===== config.mk =====
export PLATFORM = asap7
export DESIGN_NAME = id_ex_stage
export DESIGN_NICKNAME = d
export VERILOG_FILES = /design/src/rtl/id_ex_stage.sv
export SDC_FILE = /design/constraint.sdc
export NUM_CORES = 1
export LEC_CHECK = 0
export BUFFER_PORTS_ARGS = -buffer_cell BUFx2_ASAP7_75t_R
export CAP_MARGIN = 20
export CORE_MARGIN = 0.5
export CORE_UTILIZATION = 27
export CORNER = BC
export DETAILED_ROUTE_END_ITERATION = 8
export PLACE_DENSITY = 0.55
export SYNTH_ARGS = -nofsm -noshare
export SYNTH_HDL_FRONTEND = slang
export SYNTH_SLANG_ARGS = --single-unit

===== constraint.sdc =====
# times in ps, capacitances in fF
create_clock -name clk -period 645 [get_ports clk]
set_input_delay 64.5 -clock clk [delete_from_list [all_inputs] [get_ports clk]]
set_output_delay 64.5 -clock clk [all_outputs]
set_load 1 [all_outputs]

===== src/rtl/id_ex_stage.sv =====
// ID/EX pipeline register with operand forwarding and load-use detection.
// One slot; held operands are refreshed from the bypass network while stalled.
module id_ex_stage (
  input  logic        clk,
  input  logic        rst_n,
  input  logic        in_valid,
  output logic        in_ready,
  input  logic [31:0] rs1_data,
  input  logic [31:0] rs2_data,
  input  logic [31:0] imm,
  input  logic [4:0]  rs1_addr,
  input  logic [4:0]  rs2_addr,
  input  logic [4:0]  rd_addr,
  input  logic        alu_src,
  input  logic [2:0]  alu_control,
  input  logic        mem_read,
  input  logic        reg_write,
  input  logic        flush,
  input  logic [4:0]  mem_rd,
  input  logic        mem_reg_write,
  input  logic [31:0] mem_result,
  input  logic [4:0]  wb_rd,
  input  logic        wb_reg_write,
  input  logic [31:0] wb_result,
  output logic        out_valid,
  input  logic        out_ready,
  output logic [31:0] op_a,
  output logic [31:0] op_b,
  output logic [31:0] store_data,
  output logic [2:0]  alu_control_o,
  output logic [4:0]  rd_o,
  output logic        mem_read_o,
  output logic        reg_write_o,
  output logic        load_use_stall
);

  typedef struct packed {
    logic [4:0]  rs1_addr;
    logic [4:0]  rs2_addr;
    logic [4:0]  rd;
    logic [31:0] rs1_data;
    logic [31:0] rs2_data;
    logic [31:0] imm;
    logic        alu_src;
    logic [2:0]  alu_ctl;
    logic        mem_read;
    logic        reg_write;
  } slot_t;

  slot_t slot_q, slot_d;
  logic  valid_q, valid_d;
  logic  advance, hazard;

  function automatic logic [31:0] fwd(
    input logic [4:0]  a,
    input logic [31:0] d,
    input logic [4:0]  m_rd,
    input logic        m_we,
    input logic [31:0] m_res,
    input logic [4:0]  w_rd,
    input logic        w_we,
    input logic [31:0] w_res
  );
    logic [31:0] r;
    r = d;
    // MEM is younger than WB, so it wins; x0 is hardwired.
    if (a != 5'd0 && m_we && m_rd == a)
      r = m_res;
    else if (a != 5'd0 && w_we && w_rd == a)
      r = w_res;
    return r;
  endfunction

  assign op_a = fwd(slot_q.rs1_addr, slot_q.rs1_data,
                    mem_rd, mem_reg_write, mem_result,
                    wb_rd, wb_reg_write, wb_result);
  assign store_data = fwd(slot_q.rs2_addr, slot_q.rs2_data,
                          mem_rd, mem_reg_write, mem_result,
                          wb_rd, wb_reg_write, wb_result);
  assign op_b = slot_q.alu_src ? slot_q.imm : store_data;

  assign advance = !valid_q || out_ready;
  assign hazard  = valid_q && slot_q.mem_read
                && slot_q.rd != 5'd0 && in_valid
                && (rs1_addr == slot_q.rd
                 || rs2_addr == slot_q.rd);

  assign load_use_stall = hazard;
  assign in_ready       = advance && !hazard && !flush;

  assign out_valid      = valid_q;
  assign alu_control_o  = slot_q.alu_ctl;
  assign rd_o           = slot_q.rd;
  assign mem_read_o     = slot_q.mem_read;
  assign reg_write_o    = slot_q.reg_write;

  always_comb begin
    slot_d  = slot_q;
    valid_d = valid_q;
    if (flush || (advance && hazard)) begin
      valid_d          = 1'b0;
      slot_d.mem_read  = 1'b0;
      slot_d.reg_write = 1'b0;
    end else if (advance) begin
      valid_d          = in_valid;
      slot_d.rs1_addr  = rs1_addr;
      slot_d.rs2_addr  = rs2_addr;
      slot_d.rd        = rd_addr;
      slot_d.rs1_data  = rs1_data;
      slot_d.rs2_data  = rs2_data;
      slot_d.imm       = imm;
      slot_d.alu_src   = alu_src;
      slot_d.alu_ctl   = alu_control;
      slot_d.mem_read  = in_valid && mem_read;
      slot_d.reg_write = in_valid && reg_write;
    end else begin
      // Stalled: capture bypassed values before their writers retire.
      slot_d.rs1_data = op_a;
      slot_d.rs2_data = store_data;
    end
  end

  always_ff @(posedge clk or negedge rst_n) begin
    if (!rst_n) begin
      slot_q  <= '0;
      valid_q <= 1'b0;
    end else begin
      slot_q  <= slot_d;
      valid_q <= valid_d;
    end
  end

endmodule


# == Word level (Yosys, flattened, before mapping) ==
# Cells that the tools add are included.
# totals
wordCells,56
output_inout_bits,109
reg_bits,118
in_bits,198
# op_classes
mux,10
bitwise,1
n_reduce_logical,28
eq_ne,6
# ops
op,n
$mux 32,5
$mux 64,1
$eq 5x5->1,6
$logic_and 1x1->1,17
$reduce_bool 5->1,3
$mux 2,2
$logic_not 1->1,3
$logic_or 1x1->1,3
$mux 1,2
$reduce_and 2->1,1
$reduce_bool 2->1,1
$not 1->1,1

# == Depth between registers and ports, before layout ==
# Gate-level depths: netlist (run 1).
# depth
ltp_word,8
mapped_depth,8
depth_no_buf,5

# == Least setup slack after synthesis (run 1) ==
# Ideal clock, no wire load.
# synth_path
path_kind,in2out
start,in mem_rd[2]
end,out op_a[10]
arrival_time_ps,225.4
required_ps,580.5
path_slack_ps,355.1
n_path_buf,4
path_stages,8
cell_sequence,BUFx2 -> AO22x1 -> OR4x1 -> BUFx2 -> BUFx3 -> BUFx2 -> OR3x1 -> AND2x2
# synth_via
elab_chain_len,3
# synth_lines
element,line,rtl
from (decl),19,"input logic [4:0] mem_rd,"
$eq 5x5->1,67,if (a != 5'd0 && m_we && m_rd == a)
$logic_and 1x1->1,67,
$mux 32,67,
to (decl),27,"output logic [31:0] op_a,"
# No other way between the ends.

# == Worst setup path in the final report (run 1) ==
# layout_path
start,reg slot_q[110] (netlist bit)
end,out op_b[0]
# layout_via
elab_chain_len,6
word_cells_on_any_way,10
classes_between,eq/ne: 2; mux: 3; reduce/logical: 5
# layout_lines
element,line,rtl
from (decl),50,"slot_t slot_q, slot_d;"
from (signal assigned),128,slot_q <= slot_d;
$reduce_bool 5->1,"67, 69",
$logic_and 1x1->1 (2 in a row),69,else if (a != 5'd0 && w_we && w_rd == a)
$mux 32,69,
$mux 32 (*),67,
$mux 32 (*),80,assign op_b = slot_q.alu_src ? slot_q.imm : store_data;
to (decl),28,"output logic [31:0] op_b,"
# Mark *: on every way between the ends. The rest lies on a longest branch, timed or not.

==> impl_metrics.ini, run 1 <==
[yosys]
yosysWarnings = 1
syn_area_um2 = 163
ys_async_sr_fraction_pct = 100
syn_avg_cell_area_um2 = 0.139
yosysMostFrequentCell = OA31x2
synth_area_leaders = DFFASRHQNx1 27%, OA31x2 20%, AO221x1 5.7%
yosys_register_bits = 118
netlist_instances = 1171
ys.flop_type = DFFASRHQNx1
synth_top_area_cell = DFFASRHQNx1
seq_area_frac_synth_pct = 27.4
synth_top_cells_by_count = 152 x OA31x2, 123 x INVx1, 118 x DFFASRHQNx1, 114 x BUFx2, 94 x OR3x1
synth_top_area_share_pct = 27.4
synth.distinct_cells = 31

[floorplan]
ios = 307
die_x_um = 25.6
dieHeight_um = 25.6
start_util_pct = 27.4
die-area_um2 = 654
core-area_um2 = 596
num_rows = 90

[timing]
setup_tns_ps = 0
setup-violations-final = 0
fmaxAchievable_mhz = 1910
slew_violations = 3
layout_min_cycle_time_ps = 522
worstMarginPinSlew_ps = 320
skew_ps = 6.57
maxSlewHeadroom_pct = -0.0860
hold_violations = 0
min_period_over_period_pct = 81.0
rsz0062_at_grt = false

[route]
wl_m4_um = 605
wl_mm = 5.85
ant_nets = 0
dr.pass1.iters = 4
m2_length_mm = 2.27
wire_per_inst_um = 3.48
drc = 0
drt_iter0_drc = 289
dr_total_vias = 14274
via_per_inst = 8.50
wl_m3_mm = 2.78

[clock_tree]
clock_path_buffers = 2
ctsHoldBuffers = 0
cts_setup_buffers = 0
clock-sinks = 118
cts_tree = built
cts_inserted_buffers = 17
path_clk_slew_ps = 11
cts_max_level = 4
clock_latency_ps = 62
cts.repair.resized = 0
cts-root-buf = BUFx8

[worst_setup_path]
cp-start-kind = register
cp-end-kind = output port
arrival_ps = 458
required_ps = 581
worst-setup-path-type = register to output port
cp_max_fo = 29

[final_layout]
area_growth_pct = 20.0
n_fill_cell = 2875
nets = 1685
num_antenna_cells = 0
drive_gt1_share_pct = 46.1
finalNonFillerCells = 1680

[power_and_ir_drop]
ir_worst_vdd_mv = 1.89
p_leak_nw = 97.8
pwr_density_cell_nw_per_um2 = 5920

[grt]
grt_start_max_net_pins = 71
grt_pass1_vias = 13128
grt_usage_pct = 10.6
grt_pass1_wl_mm = 8.14
grt-ovfl-total = 0

[min_path]
hold_class = input pin to asynchronous set/reset pin

[placement]
gp_congestion = 0.579
dp.cells = 1644
dpl.hpwl_mm = 3.92
io_buffers = 306

[flow_run]
max_cap_violations = 0

[outcome]
violations = max-slew violations
status = finished, violations left
[stage by stage]
step | setup WS, ps | hold slack [ps] | utilization [%] | total power (W) | instance area, µm²
5_1_grt | 100 | 9.33 | 32.9 | 0.00120 | 196
3_5_place_dp | 177 | 48.2 | 31.3 | 0.000722 | 187
2_1_floorplan | 355 | 46.4 | - | 0.000602 | 168
3_3_place_gp | 180 | 48.2 | 31.3 | 0.000720 | 186
6_report | 123 | 8.67 | 32.9 | 0.00116 | 196
4_1_cts | 131 | 11.2 | 32.7 | 0.00116 | 195
[layout by cell type (no fill, tap or decap), types with 4 or more instances in the layout]
master / count
INVx1: 123
OA21x2: 38
OR5x1: 4
OA22x2: 64
OA211x2: 4
BUFx3: 14
AND3x1: 91
NOR2x1: 33
BUFx12f: 4
OA31x2: 152
XOR2x2: 10
DFFASRHQNx1: 118
BUFx2: 305
AO32x1: 4
AO221x1: 64
CKINVDCx5p33: 4
AND5x1: 31
TIEHIx1: 118
OR3x1: 93
AO21x1: 86
XNOR2x2: 24
AND2x2: 32
BUFx16f: 17
INVx5: 7
AOI21x1: 33
[cell families (layout without fill, tap and decap cells)]
kind of cell	after synthesis	count (layout)	share of synthesized area [%]
AO/OA/AOI/OAI	450	450	42.1
XOR/XNOR	34	34	3.34
buffers and inverters	269	481	10.2
flip-flops	118	118	27.4
other	1	118	0.0268
AND/OR/NAND/NOR	299	299	16.9
[state kept, by name (all words and copies together), names as in the netlist]
signal,count
alu_control_o,3
rd_o,5
reg_write_o,1
out_valid,1
slot_q,107
mem_read_o,1
[power by group]
part           leakage, nW  internal [W]  switching (W)
clock network         6.66      0.000256       0.000177
logic                 77.1      0.000210       0.000222
registers             14.0      0.000266      0.0000271
total                 97.8      0.000733       0.000426
[critical path: stages (launching register included)]
cell and delay, ps:
DFFASRHQNx1 53, AND5x1 34, OR5x2 68, NOR2x2 72, BUFx3 47, OA31x2 42, AO21x1 14, BUFx2 13
[final cells by class]
cell class	count	area, µm²	area share [%]
multi-input combinational	783	102	52.1
sequential	118	44.7	22.8
timing repair buffer	326	25.1	12.8
inverter	123	5.38	2.75
clock buffer	17	5.31	2.71
tap	180	5.25	2.68
tie	118	5.16	2.64
clock inverter	15	2.86	1.46
[layer usage]
layer	global-route usage (%)	part of all wire [%]	vias up
M1	-	-	4884
M2	23.9	39	8055
M5	2.68	3.5	2
M3	21.1	47	1089
M6	0	0	0
M4	4.21	10	244
M7	0.0172	0	-
[final timing paths]
| kind | from | endpoint | slack [ps] | depth (start not counted) |
|---|---|---|---|---|
| max in group asynchronous | rst_n | slot_q[94] | 511 | 2 |
| max | slot_q[110] | op_b[0] | 123 | 7 |
| min reg2reg | alu_control_o[0] | alu_control_o[0] | 49 | 2 |
| min | rst_n | slot_q[16] | 9 | 1 |
| max reg2reg | slot_q[110] | slot_q[68] | 220 | 7 |
| min in group clk | imm[5] | slot_q[11] | 21 | 3 |
No activity file was read; power rests on OpenSTA's default activity.
==> inputs of run 2 (changes only) <==
- PLACE_DENSITY: 0.55 -> 0.56
- clock period: 645 -> 450 ps (I/O delays scaled with it)
==> run 2 against run 1 <==
The flow now finishes without violations. Power up 43%. Sequential share of layout area down 0.28 points. Flip-flop and latch count unchanged. Global-route usage up 0.14 points. Setup slack worse by 98 ps. First-iteration DRC count up 58%. Clock skew up 3.8 ps. Utilization up 0.40 points. Clock power up 40%. Critical path type unchanged. Critical endpoint is now op_a[2].
==> impl_metrics.ini, run 2 (synthesis gave the netlist of run 1 again) <==
[outcome]
status = complete, no violations

[min_path]
min_path_cells = 3
hp-start = flush
hold_end = mem_read_o
hold_class = input pin to register

[final_layout]
nets = 1740
largest_register = slot_q
seqCellArea_um2 = 44.7
drive_gt1_share_pct = 47.9
largest_reg_flops = 107
n_fill_cell = 2791
final_cell_mix = 351 x BUFx2, 152 x OA31x2, 123 x INVx1, 118 x DFFASRHQNx1, 118 x TIEHIx1
num_antenna_cells = 0
area_growth_pct = 21.5
layout_commonest_cell = BUFx2
multiInputGateArea_um2 = 102

[power_and_ir_drop]
power.switching_w = 0.000596
clock_power_share_pct = 36.7
ir_worst_vdd_mv = 2.48
seqPwrFrac_pct = 25.3
pwr_density_cell_nw_per_um2 = 8340
p_leak_nw = 99.6
swShare_pct = 36.0
internal-power_w = 0.00106
combPwrFrac_pct = 38.0

[route]
dr_total_vias = 14688
m2_length_mm = 2.37
wl_m3_mm = 2.72
drt_iter0_drc = 456
ant_nets = 0
wl_m4_um = 663
wl_mm = 5.98
via_per_inst = 8.47
wire_per_inst_um = 3.44
dr.pass1.iters = 4
drc = 0

[worst_setup_path]
cp-start-kind = register
required_ps = 405
cpMostUsedCell = AND2x2
r2r_end = slot_q[72]
worst-setup-path-type = register to output port
path_depth = 7
cp_max_fo = 42
slowest_stage = DFFASRHQNx1
cp_cell_sequence = AND5x1 > NOR3x1 > AND2x2 > BUFx6f > OR3x1 > AND2x2 > BUFx2
cp-end-kind = output port
reg2reg_slack_ps = 128
r2r-start = slot_q[116]
arrival_ps = 381
r2r_cells = 6
critPathBufInv = 2
max_stage_delay_ps = 64
critPathTopFamily = simple AND/OR/NAND/NOR gates

[floorplan]
start_util_pct = 27.4
ios = 307
dieHeight_um = 25.6
num_rows = 90
core-area_um2 = 596
die-area_um2 = 654
die_x_um = 25.6

[clock_tree]
cts_setup_buffers = 0
cts_tree = built
cts.repair.resized = 0
path_clk_slew_ps = 10
clock_latency_ps = 66
cts_inserted_buffers = 17
cts_max_level = 4
clock-sinks = 118
cts-root-buf = BUFx8
clock_path_buffers = 2

[timing]
rsz0062_at_grt = false
skew_ps = 10.4
hold_violations = 0
slew_violations = 0
worstMarginPinSlew_ps = 198
maxSlewHeadroom_pct = 38.0
layout_min_cycle_time_ps = 426
setup_tns_ps = 0
min_period_over_period_pct = 94.6
setup-violations-final = 0
fmaxAchievable_mhz = 2350
holdWs_ps = 2.45

[grt]
grt_usage_pct = 10.8
grt_pass1_vias = 12894
grt-ovfl-total = 0
grt_pass1_wl_mm = 8.29
grt_start_max_net_pins = 67

[placement]
io_buffers = 306
gp_congestion = 0.603
dpl.hpwl_mm = 4.16

[flow_run]
max_cap_violations = 0
==> run 2: cell types whose count changed in the layout (fill, tap and decap cells not counted), moves of 2 or more <==
cell,change
BUFx2,+46
BUFx6f,+7
BUFx3,+6
INVx4,+6
BUFx12f,-4
CKINVDCx5p33,-4
CKINVDCx6p67,-2
INVx5,-2
==> run 2: how the worst max path moves through the flow <==
stage / start / to
4_1_cts: slot_q[109] / op_b[1]
3_5_place_dp: mem_rd[0] / op_b[1]
2_1_floorplan: slot_q[114] / op_a[28]
6_report: slot_q[114] / op_a[2]
3_3_place_gp: mem_rd[0] / op_b[2]
5_1_grt: slot_q[109] / op_b[20]
==> run 2: cell type report <==
cell class,count,area share (%)
well taps,180,2.65
flip-flops and latches,118,22.6
clock buffers,19,2.80
clock inverters,13,0.603
tie cells,118,2.60
inverters,123,2.71
repair buffers,380,14.6
multi-input cells,784,51.5
==> run 2: tightest hold or removal path: stages <==
cell and delay (ps):
BUFx2 11, INVx1 9, AND3x1 13
==> run 2: power by group through the flow <==
stage	clock [W]	combinational (W)	sequential, W
after global placement	0	0.000615	0.000423
after detailed placement	0	0.000617	0.000424
after floorplan	0	0.000447	0.000415
final	0.000607	0.000629	0.000418
after CTS	0.000616	0.000625	0.000418
after global routing	0.000634	0.000654	0.000421
==> run 2: metal layers <==
metal	share of wire (%)	up-vias	global-route usage, %
M7	0	-	0
M6	0	0	0
M5	3.8	0	2.92
M4	11	237	3.57
M3	45	1198	20.0
M2	40	8259	26.3
M1	-	4994	-
==> run 2: per-stage QoR <==
stage	utilization (%)	instance area (µm²)	power [W]	instances	worst slack, ps
floorplan	-	168	0.000863	1288	193
global placement	31.5	188	0.00104	1656	77.7
detailed placement	31.6	188	0.00104	1657	75.8
CTS	33.1	197	0.00166	1718	9.75
global route	33.3	198	0.00171	1735	9.80
finish	33.3	198	0.00165	1735	24.2
==> run 2: what timing repair did <==
item	4_1_cts	5_1_grt
hold buffers	29	16
hold endpoints to repair	44	16
setup endpoints to repair	0	15
==> inputs of run 3 (changes only) <==
- MAX_ROUTING_LAYER: default -> M5
==> run 3 against run 2 <==
Via count is 1.5% lower. Design area grew 0.11%. Setup slack got worse by 12 ps. Critical endpoint is now op_a[4]. Largest power group unchanged. Highest routed layer unchanged.
==> impl_metrics.ini, run 3 (synthesis gave the netlist of run 1 again) <==
[outcome]
status = complete, no violations

[power_and_ir_drop]
internal-power_w = 0.00109
clock_power_share_pct = 37.3
combPwrFrac_pct = 37.7
power.switching_w = 0.000584
ir_worst_vdd_mv = 2.66
pwr_density_cell_nw_per_um2 = 8420
seqPwrFrac_pct = 25.0
p_leak_nw = 99.9
swShare_pct = 34.9

[worst_setup_path]
arrival_ps = 393
cp_max_fo = 42
cp-end-kind = output port
worst-setup-path-type = register to output port
cp-start-kind = register
required_ps = 405

[timing]
skew_ps = 7.42
hold_violations = 0
setup-violations-final = 0
holdWs_ps = 5.62
setup_slack_ps = 12.1
setup_tns_ps = 0
maxSlewHeadroom_pct = 20.6
rsz0062_at_grt = false
layout_min_cycle_time_ps = 438
slew_violations = 0
worstMarginPinSlew_ps = 254
fmaxAchievable_mhz = 2280
min_period_over_period_pct = 97.3

[clock_tree]
clock_latency_ps = 63
cts_max_level = 4
clock-sinks = 118
cts_tree = built
path_clk_slew_ps = 9
clock_path_buffers = 2
cts_setup_buffers = 0
cts_inserted_buffers = 17
cts-root-buf = BUFx8

[route]
wl_m4_um = 660
ant_nets = 0
via_per_inst = 8.35
m2_length_mm = 2.36
drc = 0
wl_mm = 5.94
dr.pass1.iters = 5
wl_m3_mm = 2.66
drt_iter0_drc = 330
wire_per_inst_um = 3.43
dr_total_vias = 14475

[placement]
io_buffers = 306
gp_congestion = 0.665
dpl.hpwl_mm = 4.17
place_ws_ps = 77.2

[final_layout]
n_fill_cell = 2857
nets = 1739
final_cell_mix = 348 x BUFx2, 152 x OA31x2, 123 x INVx1, 118 x DFFASRHQNx1, 118 x TIEHIx1
layout_commonest_cell = BUFx2
largest_reg_flops = 107
area_growth_pct = 21.6
drive_gt1_share_pct = 47.8
num_antenna_cells = 0
largest_register = slot_q

[floorplan]
start_util_pct = 27.4
dieHeight_um = 25.6
num_rows = 90
core-area_um2 = 596
die_x_um = 25.6
ios = 307
die-area_um2 = 654

[grt]
grt_usage_pct = 14.0
grt_pass1_vias = 12909
grt_pass1_wl_mm = 8.31
grt-ovfl-total = 0
grt_start_max_net_pins = 67

[flow_run]
max_cap_violations = 0

[min_path]
hold_class = input pin to register
-- run 3: cell types whose count changed in the layout (fill, tap and decap cells not counted), sizes merged --
cell	before	now
BUF	399	400
INV	136	133
-- run 3: worst max-delay path, stage by stage (launching register included) --
cell         delay, ps
DFFASRHQNx1         64
AND5x1              45
NOR3x1              22
AND2x2              35
BUFx6f              27
OR3x1               44
AND2x2              16
BUFx2               15
-- run 3: through the flow --
stage | util, % | cells | instance area (µm²) | power, W
2_1_floorplan | - | 1288 | 168 | 0.000863
3_3_place_gp | 31.5 | 1657 | 188 | 0.00104
3_5_place_dp | 31.5 | 1657 | 188 | 0.00104
4_1_cts | 33.2 | 1730 | 198 | 0.00168
5_1_grt | 33.3 | 1733 | 198 | 0.00173
6_report | 33.3 | 1733 | 198 | 0.00167
-- run 3: power groups by stage --
stage	combinational, W	clock, W	sequential [W]
4_1_cts	0.000626	0.000635	0.000418
2_1_floorplan	0.000447	0	0.000415
5_1_grt	0.000654	0.000651	0.000420
3_5_place_dp	0.000616	0	0.000424
6_report	0.000630	0.000624	0.000418
3_3_place_gp	0.000616	0	0.000423
-- run 3: routing by layer --
| metal | track usage, % | vias up | part of all wire (%) |
|---|---|---|---|
| M6 | - | 0 | 0 |
| M2 | 26.0 | 8032 | 40 |
| M5 | 3.15 | 0 | 4.4 |
| M1 | - | 4991 | - |
| M3 | 19.9 | 1185 | 45 |
| M7 | - | - | 0 |
| M4 | 3.88 | 267 | 11 |
-- run 3: layout make-up --
class	count	area (µm²)	area share (%)
Multi-Input combinational cell	784	102	51.4
Sequential cell	118	44.7	22.5
Timing Repair Buffer	379	28.9	14.6
Clock buffer	21	6.12	3.09
Inverter	123	5.38	2.71
Tap cell	180	5.25	2.64
Tie cell	118	5.16	2.60
Clock inverter	10	0.846	0.426
-- run 3: repair_timing --
action / in CTS / in global routing
hold endpoints to repair: 44 / 19
endpoints found under the setup margin: 0 / 8
gates resized for setup: 0 / 0
hold buffers: 42 / 1
-- run 3: worst paths after layout --
path	startpoint	endpoint	slack, ps	depth (start not counted)
max	slot_q[114]	op_a[4]	12	7
min	flush	reg_write_o	6	3
max reg2reg	slot_q[116]	slot_q[72]	119	6
min reg2reg	alu_control_o[0]	alu_control_o[0]	49	2
max in group asynchronous	rst_n	slot_q[52]	319	5
min in group asynchronous	rst_n	slot_q[32]	9	3
